`config.mk`:
```
export PLATFORM = asap7
export DESIGN_NAME = seq_restoring_divider
export DESIGN_NICKNAME = d
export VERILOG_FILES = /design/src/rtl/seq_restoring_divider.sv
export SDC_FILE = /design/constraint.sdc
export NUM_CORES = 1
export LEC_CHECK = 0
export CORE_UTILIZATION = 35
export CORNER = TC
export DETAILED_ROUTE_END_ITERATION = 10
export DONT_BUFFER_PORTS = 1
export SYNTH_ARGS = -nofsm -noshare
export SYNTH_HDL_FRONTEND = slang
export SYNTH_SLANG_ARGS = --single-unit
export TNS_END_PERCENT = 20
```
`constraint.sdc`:
```
# times in ps, capacitances in fF
create_clock -name clk -period 310 [get_ports clk]
set_clock_uncertainty 10 [all_clocks]
set_input_delay 62 -clock clk [delete_from_list [all_inputs] [get_ports clk]]
set_output_delay 62 -clock clk [all_outputs]
set_load 3 [all_outputs]
```
`src/rtl/seq_restoring_divider.sv`:
```
// Sequential unsigned restoring divider: one quotient bit per clock, start/done handshake.
// Optional build macro DIV_BY_ZERO_CHK_EN: short-circuit a zero divisor straight to DONE.
`timescale 1ns/1ps

module seq_restoring_divider #(
  parameter int WIDTH = 8
) (
  input  logic             clk,
  input  logic             rst,
  input  logic             start,
  input  logic [WIDTH-1:0] dividend,
  input  logic [WIDTH-1:0] divisor,
  output logic             busy,
  output logic             done,
  output logic [WIDTH-1:0] quotient,
  output logic [WIDTH-1:0] remainder,
  output logic             div_by_zero,
  output logic [1:0]       state_dbg
);

  // Handshake: start is sampled only in IDLE (busy=0); operands are captured at that
  // same edge. done pulses for exactly one cycle while results become valid; results
  // then hold until the next done. A start seen while busy=1 is dropped.

  localparam int CW = (WIDTH > 2) ? $clog2(WIDTH) : 1;

  typedef enum logic [1:0] {
    IDLE = 2'd0,
    CALC = 2'd1,
    DONE = 2'd2
  } state_t;

  state_t state, state_next;

  logic [WIDTH-1:0] q_reg;
  logic [WIDTH-1:0] d_reg;
  logic [WIDTH-1:0] r_reg;
  logic [CW-1:0]    cnt;

  logic [WIDTH:0]   r_shift;
  logic [WIDTH-1:0] r_sub;
  logic [WIDTH-1:0] r_next;
  logic [WIDTH-1:0] q_next;
  logic             ge;
  logic             last_iter;

  // The stored remainder is always < D, so it fits in WIDTH bits; only the shifted
  // value needs the extra bit for the compare.
  always_comb begin
    r_shift   = {r_reg, q_reg[WIDTH-1]};
    ge        = (r_shift >= {1'b0, d_reg});
    r_sub     = r_shift[WIDTH-1:0] - d_reg;
    r_next    = ge ? r_sub : r_shift[WIDTH-1:0];
    q_next    = {q_reg[WIDTH-2:0], ge};
    last_iter = (cnt == CW'(WIDTH - 1));
  end

  always_comb begin
    state_next = state;
    case (state)
      IDLE: begin
        if (start) begin
`ifdef DIV_BY_ZERO_CHK_EN
          if (divisor == '0) state_next = DONE;
          else               state_next = CALC;
`else
          state_next = CALC;
`endif
        end
      end
      CALC:    if (last_iter) state_next = DONE;
      DONE:    state_next = IDLE;
      default: state_next = IDLE;
    endcase
  end

  always_ff @(posedge clk) begin
    if (rst) state <= IDLE;
    else     state <= state_next;
  end

  always_ff @(posedge clk) begin
    if (rst) begin
      q_reg     <= '0;
      d_reg     <= '0;
      r_reg     <= '0;
      cnt       <= '0;
      quotient  <= '0;
      remainder <= '0;
    end else begin
      case (state)
        IDLE: begin
          if (start) begin
            q_reg <= dividend;
            d_reg <= divisor;
            r_reg <= '0;
            cnt   <= '0;
`ifdef DIV_BY_ZERO_CHK_EN
            if (divisor == '0) begin
              quotient  <= '1;
              remainder <= dividend;
            end
`endif
          end
        end
        CALC: begin
          q_reg <= q_next;
          r_reg <= r_next;
          cnt   <= cnt + CW'(1);
          if (last_iter) begin
            quotient  <= q_next;
            remainder <= r_next;
          end
        end
        default: ;
      endcase
    end
  end

`ifdef DIV_BY_ZERO_CHK_EN
  logic dbz_reg;

  always_ff @(posedge clk) begin
    if (rst) begin
      dbz_reg <= 1'b0;
    end else if (state == IDLE && start) begin
      if (divisor == '0) dbz_reg <= 1'b1;
    end else if (state == CALC && last_iter) begin
      dbz_reg <= 1'b0;
    end
  end

  assign div_by_zero = dbz_reg;
`else
  assign div_by_zero = 1'b0;
`endif

  assign busy      = (state != IDLE);
  assign done      = (state == DONE);
  assign state_dbg = state;

endmodule
```
==> impl_metrics.toml, run 1 <==
[sta]
setup_violations = 0
finalSetupTns_ps = 0
relSlewSlack_pct = 72.4
fmax_mhz = 3280
holdWs_ps = 7.69
period_minus_slack_ps = 305
rsz0062_at_grt = "true"
worst_slew_pin_slew_ps = 88.3
hold_viol_final = 0
slew_violations = 0
fin_crit_sh_pct = 98.5

[synthesis]
syn_area_per_cell_um2 = 0.131
synth_most_common_cell = "DFFHQNx1"
postSynthNetCount = 306
synth_xor_xnor_area_share_pct = 4.77
synthAdderAreaFrac_pct = 0.892
ys_warn_count = 1
yosysSeqAreaShare_pct = 34.9
synth_compound_area_share_pct = 31.8
netlist_area_um2 = 37.6
synth-seq-cells = 45
synth.distinct_cells = 37
synth.area.top_cells = "DFFHQNx1 35%, OA211x2 9.6%, NAND2x1 5.1%"
yosys.area_share.simple_pct = 19.5
synth_flop_cell = "DFFHQNx1"
synth_top_area_share_pct = 34.9
async_flop_share_pct = 0
synthCells = 286
synth_top_area_cell = "DFFHQNx1"
synth_comb_area_leader = "compound AO/OA/AOI/OAI gates"
synth_common_cells = "45 x DFFHQNx1, 37 x INVx1, 31 x OA211x2, 22 x NAND2x1, 14 x BUFx2"

[route]
drc = 0
route.m4.wl_um = 53
ant_nets = 0
drt-m2-wl_um = 315
drt_iter0_drc = 104
wl_um = 753
routedWlPerCell_um = 1.92
viasPerCell = 6.68
drt-pass1-iter-count = 4
m3_length_um = 354
dr_total_vias = 2619

[worst_setup_path]
r2r_cells = 6
endpoint_kind = "flip-flop"
worstReg2RegEnd = "remainder[0]"
cp.depth = 6
critPathMaxFanout = 14
slowest_stage = "DFFHQNx1"
crit-reg2reg-launch = "d_reg[3]"
crit_chain = "XNOR2x1 > AND2x2 > OA211x2 > OR3x2 > AND2x2 > OA211x2"
reg2reg_setup_slack_ps = 5
cp_data_arrival_time_ps = 356
worstPathRequired_ps = 361
path_class = "reg2reg"
slowest_delay_ps = 75
critPathLaunchType = "flip-flop"
path_buf_inv = 0
cpLargestDelayFamily = "simple AND/OR/NAND/NOR gates"

[global_route]
grt_start_max_net_pins = 23
grt_pass1_wl_um = 1220
grt_usage_pct = 6.21
grt_pass1_vias = 2515
globalRoute.totalOverflow = 0

[worst_hold_path]
hold_end = "d_reg[7]"
min_from = "divisor[7]"
hold_depth = 2
hp-class = "in2reg"

[place]
gp_congestion = 0.529
dpl.hpwl_um = 563
port_buffers = 0
placedCellCount = 373

[clock_network]
cts_tree = "done"
cts-htree-levels = 2
post_cts_resized = 0
clk_latency_ps = 59
cts_made_buffers = 5
clockRootBuffer = "BUFx2"
ctsLongestPathBuffers = 2
clk_pin_slew_ps = 45
cts.sinks = 45

[job]
drv_cap = 0

[floorplan]
dieArea_um2 = 153
ios = 40
core-area_um2 = 106
chipHeight_um = 12.4
rows = 38
die_w_um = 12.4
start_util_pct = 35.5

[cells_and_area]
final_core_util_pct = 40.5
n_antenna_cell = 0
layout.nets = 335
area_growth_pct = 14.0
final_cells = 392
drive_above_1_share_pct = 40.5

[power_and_ir_drop]
power_w = 0.000514
powerDensity_nw_per_um2 = 12000
vdd_drop_max_mv = 4.07
leakage_nw = 38.8

[outcome]
outcome = "finished, final reports clean"
[cell usage in the layout (no fill, tap or decap), drive strengths merged, types with 2 or more instances in the layout]
cell type / count
DFFHQN: 45
NAND2: 22
INV: 40
XOR2: 2
OR2: 9
AND3: 10
AO22: 12
AO221: 2
AO21: 12
OAI21: 2
XNOR2: 9
AOI22: 3
OA21: 11
OR3: 10
AO211: 4
AOI211: 10
OR4: 4
BUF: 45
OA211: 31
AO32: 2
NOR3: 2
AND4: 4
OR5: 2
AND2: 11
NOR2: 4
[power by group]
group	leakage (nW)	switching (W)	internal, W	total (W)
clock network	1.52	0.0000620	0.0000642	0.000126
logic	27.3	0.000103	0.0000847	0.000188
registers	9.99	0.0000112	0.000189	0.000200
[kinds of logic (layout without fill, tap and decap cells)]
family / count (synthesis) / count (layout)
other cells: 1 / 1
simple gates: 79 / 79
compound gates: 93 / 93
flops: 45 / 45
buf+inv: 55 / 85
xor+xnor: 11 / 11
fa+ha+maj: 2 / 2
[routing by layer]
metal  share of wire [%]  track usage, %  vias to the layer above
M1                     -               -                     1064
M2                    42            14.4                     1420
M3                    47            11.9                      104
M4                   7.0            2.26                       31
M5                   3.9            1.96                        0
M6                     0               0                        0
M7                     0               0                        -
[final cells by class]
class	count	area, µm²
Fill cell	513	62.9
Tie cell	1	0.0437
Inverter	39	1.74
Sequential cell	45	13.1
Timing Repair Buffer	38	3.19
Clock buffer	7	1.01
Tap cell	76	2.22
Multi-Input combinational cell	185	21.4
Clock inverter	1	0.117
[what timing repair did]
| item | CTS | global route |
|---|---|---|
| setup buffers | 0 | 2 |
| hold buffers | 9 | 0 |
| setup endpoints to repair | 0 | 5 |
| endpoints found under the hold margin | 18 | 0 |
[worst max path at each step]
stage,startpoint,end,slack [ps]
after detailed placement,r_reg[2],remainder[1],7
after global placement,d_reg[3],remainder[1],12
after CTS,d_reg[4],remainder[1],3
final,d_reg[3],remainder[0],5
after global routing,r_reg[4],remainder[1],-1
after floorplan,d_reg[4],remainder[3],-4
[metrics by stage]
| step | worst slack [ps] | cell area (µm²) |
|---|---|---|
| floorplan | -3.91 | 37.7 |
| global placement | 11.9 | 40.9 |
| detailed placement | 6.98 | 40.9 |
| CTS | 3.08 | 42.7 |
| global route | -1.23 | 42.9 |
| finish | 4.78 | 42.9 |
Power figures use the tool's default switching activity.
==> run 2, diff against run 1 <==
--- a/config.mk
+++ b/config.mk
@@ -5,10 +5,12 @@
 export SDC_FILE = /design/constraint.sdc
 export NUM_CORES = 1
 export LEC_CHECK = 0
+export CAP_MARGIN = 20
 export CORE_UTILIZATION = 35
 export CORNER = TC
 export DETAILED_ROUTE_END_ITERATION = 10
 export DONT_BUFFER_PORTS = 1
+export RECOVER_POWER = 25
 export SYNTH_ARGS = -nofsm -noshare
 export SYNTH_HDL_FRONTEND = slang
 export SYNTH_SLANG_ARGS = --single-unit
==> impl_metrics.toml, run 2 (synthesis gave the netlist of run 1 again) <==
[worst_setup_path]
crit-reg2reg-launch = "d_reg[3]"
critPathLaunchType = "flip-flop"
critPathMaxFanout = 14
worstReg2RegEnd = "remainder[0]"
worstPathRequired_ps = 361
cp_data_arrival_time_ps = 356
cp-startpoint = "d_reg[3]"
r2r_cells = 6
reg2reg_setup_slack_ps = 5
path_class = "reg2reg"
endpoint_kind = "flip-flop"

[route]
m3_length_um = 354
drt-m2-wl_um = 316
ant_nets = 0
drt_iter0_drc = 104
dr_total_vias = 2621
drt-pass1-iter-count = 4
wl_um = 754
route.m4.wl_um = 53
viasPerCell = 6.69
dr.max_layer_used = "M5"
routedWlPerCell_um = 1.92
drc = 0

[floorplan]
rows = 38
dieArea_um2 = 153
ios = 40
core-area_um2 = 106
die_w_um = 12.4
start_util_pct = 35.5
chipHeight_um = 12.4

[place]
placedCellCount = 373
dpl_cell_area_um2 = 40.9
gp_congestion = 0.529
dpl.hpwl_um = 563
place_ws_ps = 6.98
port_buffers = 0

[clock_network]
clk_latency_ps = 59
post_cts_resized = 0
ctsLongestPathBuffers = 2
cts_made_buffers = 5
clockRootBuffer = "BUFx2"
cts.sinks = 45
cts-htree-levels = 2
cts_tree = "done"
clk_pin_slew_ps = 45

[global_route]
grt_pass1_wl_um = 1220
grt_start_max_net_pins = 23
grt_pass1_vias = 2515
grt_usage_pct = 6.21
globalRoute.totalOverflow = 0

[worst_hold_path]
hp-class = "in2reg"
hold_end = "d_reg[7]"
hold_depth = 2
min_from = "divisor[7]"

[power_and_ir_drop]
powerDensity_nw_per_um2 = 12000
leakage_nw = 38.7
vdd_drop_max_mv = 4.07

[sta]
setup_violations = 0
relSlewSlack_pct = 72.4
period_minus_slack_ps = 305
fin_crit_sh_pct = 98.4
slew_violations = 0
fmax_mhz = 3280
rsz0062_at_grt = "true"
worst_slew_pin_slew_ps = 88.3
hold_viol_final = 0
setup_ws_ps = 4.88

[cells_and_area]
drive_above_1_share_pct = 40.5
n_antenna_cell = 0
final_common_cell = "DFFHQNx1"
fin_area_um2 = 42.9
fill_cells = 514
final_cells = 392
final_cell_mix = "45 x DFFHQNx1, 37 x INVx1, 31 x OA211x2"
area_growth_pct = 14.0
layout.nets = 335

[job]
drv_cap = 0

[outcome]
outcome = "finished, final reports clean"
==> run 2: changes by cell type in the layout (fill, tap and decap cells not counted) <==
cell,delta
BUFx2,+1
BUFx3,-1
==> run 2: repair_timing <==
| item | 4_1_cts | 5_1_grt |
|---|---|---|
| hold buffers | 9 | 0 |
| setup endpoints to repair | 0 | 5 |
| setup buffers | 0 | 2 |
| hold endpoints to repair | 18 | 0 |
==> run 2: routing by layer <==
| metal | up-vias | track usage (%) |
|---|---|---|
| M4 | 31 | 2.26 |
| M6 | 0 | 0 |
| M2 | 1422 | 14.4 |
| M5 | 0 | 1.96 |
| M7 | - | 0 |
| M1 | 1064 | - |
| M3 | 104 | 11.9 |
==> run 2: layout make-up <==
cell class	count	area [µm²]	share of cell area [%]
clock inverter	1	0.117	0.272
clock buffer	7	1.01	2.35
multi-input combinational	185	21.4	50.0
sequential	45	13.1	30.6
tie	1	0.0437	0.102
timing repair buffer	38	3.18	7.41
tap	76	2.22	5.17
inverter	39	1.74	4.05
==> run 2: worst max-delay path by stage <==
stage | to | slack, ps | cells after the start
floorplan | remainder[3] | -4 | 8
global placement | remainder[1] | 12 | 6
detailed placement | remainder[1] | 7 | 6
CTS | remainder[1] | 3 | 6
global route | remainder[1] | -1 | 6
finish | remainder[0] | 5 | 6
==> run 2: through the flow <==
stage                     hold slack [ps]  total power (W)  utilization (%)  TNS, ps
after global placement               50.4         0.000390             38.7        0
final                                7.69         0.000514             40.5        0
after floorplan                      51.2         0.000370                -    -23.3
after CTS                            5.36         0.000515             40.4        0
after global routing                 3.14         0.000531             40.5    -1.64
after detailed placement             50.5         0.000392             38.7        0
==> run 2: critical path: stages, from the launching register on <==
cell	delay (ps)
DFFHQNx1	75
XNOR2x1	32
AND2x2	24
OA211x2	40
OR3x2	60
AND2x2	35
OA211x2	32
==> run 2: where the power goes <==
part           leakage (nW)  internal [W]  total (W)  switching, W
Combinational          27.2     0.0000847   0.000188      0.000103
Clock                  1.52     0.0000642   0.000126     0.0000620
Sequential             9.99      0.000189   0.000200     0.0000112
Total                  38.7      0.000338   0.000514      0.000176
==> run 3, diff against run 2 <==
--- a/config.mk
+++ b/config.mk
@@ -8,6 +8,7 @@
 export CAP_MARGIN = 20
 export CORE_UTILIZATION = 35
 export CORNER = TC
+export CTS_BUF_LIST = BUFx8_ASAP7_75t_R
 export DETAILED_ROUTE_END_ITERATION = 10
 export DONT_BUFFER_PORTS = 1
 export RECOVER_POWER = 25
==> impl_metrics.toml, run 3 (synthesis gave the netlist of run 1 again) <==
[route]
drc = 0
dr.max_layer_used = "M5"
drt-m2-wl_um = 314
drt-pass1-iter-count = 2
route.m4.wl_um = 55
m3_length_um = 342
ant_nets = 0
drt_iter0_drc = 109
viasPerCell = 6.72
dr_total_vias = 2581
wl_um = 746
routedWlPerCell_um = 1.94

[global_route]
grt_pass1_vias = 2464
grt_pass1_wl_um = 1200
grt_usage_pct = 6.17
globalRoute.totalOverflow = 0
grt_start_max_net_pins = 23

[sta]
setup_violations = 0
period_minus_slack_ps = 303
finalSetupTns_ps = 0
slew_violations = 0
fin_crit_sh_pct = 97.8
hold_viol_final = 0
worst_slew_pin_slew_ps = 87.7
fmax_mhz = 3300
rsz0062_at_grt = "true"
setup_ws_ps = 6.76
relSlewSlack_pct = 72.6

[clock_network]
cts-htree-levels = 2
clockRootBuffer = "BUFx8"
cts_tree = "done"
clk_pin_slew_ps = 18
post_cts_resized = 0
clk_latency_ps = 49
cts.sinks = 45
cts_made_buffers = 5
ctsLongestPathBuffers = 2

[power_and_ir_drop]
power_w = 0.000512
leakage_nw = 38.1
powerDensity_nw_per_um2 = 12100
vdd_drop_max_mv = 3.59

[floorplan]
rows = 38
dieArea_um2 = 153
ios = 40
start_util_pct = 35.5
core-area_um2 = 106
chipHeight_um = 12.4
die_w_um = 12.4

[worst_hold_path]
hp-class = "in2reg"

[worst_setup_path]
worstPathRequired_ps = 345
endpoint_kind = "flip-flop"
cp_data_arrival_time_ps = 338
worstReg2RegEnd = "remainder[6]"
cp-startpoint = "d_reg[4]"
crit-reg2reg-launch = "d_reg[4]"
reg2reg_setup_slack_ps = 7
r2r_cells = 6
critPathMaxFanout = 14
path_class = "reg2reg"
critPathLaunchType = "flip-flop"
crit_end = "remainder[6]"

[cells_and_area]
fill_cells = 518
final_common_cell = "DFFHQNx1"
drive_above_1_share_pct = 39.0
layout.nets = 327
seq_area_um2 = 13.1
n_antenna_cell = 0
multi_input_area_um2 = 21.4
area_growth_pct = 12.5
final_cell_mix = "45 x DFFHQNx1, 37 x INVx1, 31 x OA211x2"

[place]
place_ws_ps = 6.98
dpl.hpwl_um = 563
gp_congestion = 0.529
port_buffers = 0

[outcome]
outcome = "finished, final reports clean"

[job]
drv_cap = 0
[run 3: cell count changes in the layout (fill, tap and decap cells not counted)]
cell,change
INVx4,+1
INVx2,+1
BUFx8,+5
BUFx10,-1
BUFx24,-1
BUFx2,-13
[run 3: power by group]
part	leakage [nW]	switching [W]	internal (W)
Combinational	26.6	0.000102	0.0000833
Sequential	9.99	0.0000112	0.000191
Clock	1.50	0.0000643	0.0000600
Total	38.1	0.000178	0.000334
[run 3: cell type report]
| type | count | area share, % |
|---|---|---|
| well taps | 76 | 5.24 |
| multi-input cells | 185 | 50.7 |
| clock buffers | 5 | 2.07 |
| flip-flops and latches | 45 | 31.0 |
| repair buffers | 30 | 6.14 |
| clock inverters | 3 | 0.620 |
| tie cells | 1 | 0.103 |
| inverters | 39 | 4.10 |
[run 3: metal layers]
layer,up-vias,global-route usage [%]
M1,1048,-
M2,1417,14.2
M3,86,11.5
M4,30,2.37
M5,0,2.34
M6,0,0
M7,-,0
[run 3: how the worst min path moves through the flow]
| stage | from | end | slack [ps] | cells after the start |
|---|---|---|---|---|
| CTS | divisor[7] | d_reg[7] | 6 | 1 |
| global route | divisor[7] | d_reg[7] | 4 | 1 |
| finish | divisor[5] | d_reg[5] | 7 | 1 |
| detailed placement | rst | quotient[0] | 50 | 1 |
| floorplan | q_reg[1] | q_reg[1] | 51 | 1 |
| global placement | rst | quotient[0] | 50 | 1 |
[run 3: critical path: stages, from the launching register on]
cell and delay [ps]:
DFFHQNx1 67, XNOR2x1 32, AND2x2 23, OA211x2 40
OR3x2 59, AO21x1 30, OA211x2 37
[run 3: through the flow]
step | std cells | hold WS (ps) | util, % | area, µm²
floorplan | 286 | 51.2 | - | 37.7
global placement | 373 | 50.4 | 38.7 | 40.9
detailed placement | 373 | 50.5 | 38.7 | 40.9
CTS | 382 | 6.27 | 39.8 | 42.1
global route | 384 | 4.48 | 40.0 | 42.3
finish | 384 | 6.63 | 40.0 | 42.3
[run 3: repair_timing]
action	4_1_cts	5_1_grt
setup endpoints to repair	0	6
endpoints found under the hold margin	9	0
hold buffers	1	0
setup buffers	0	2
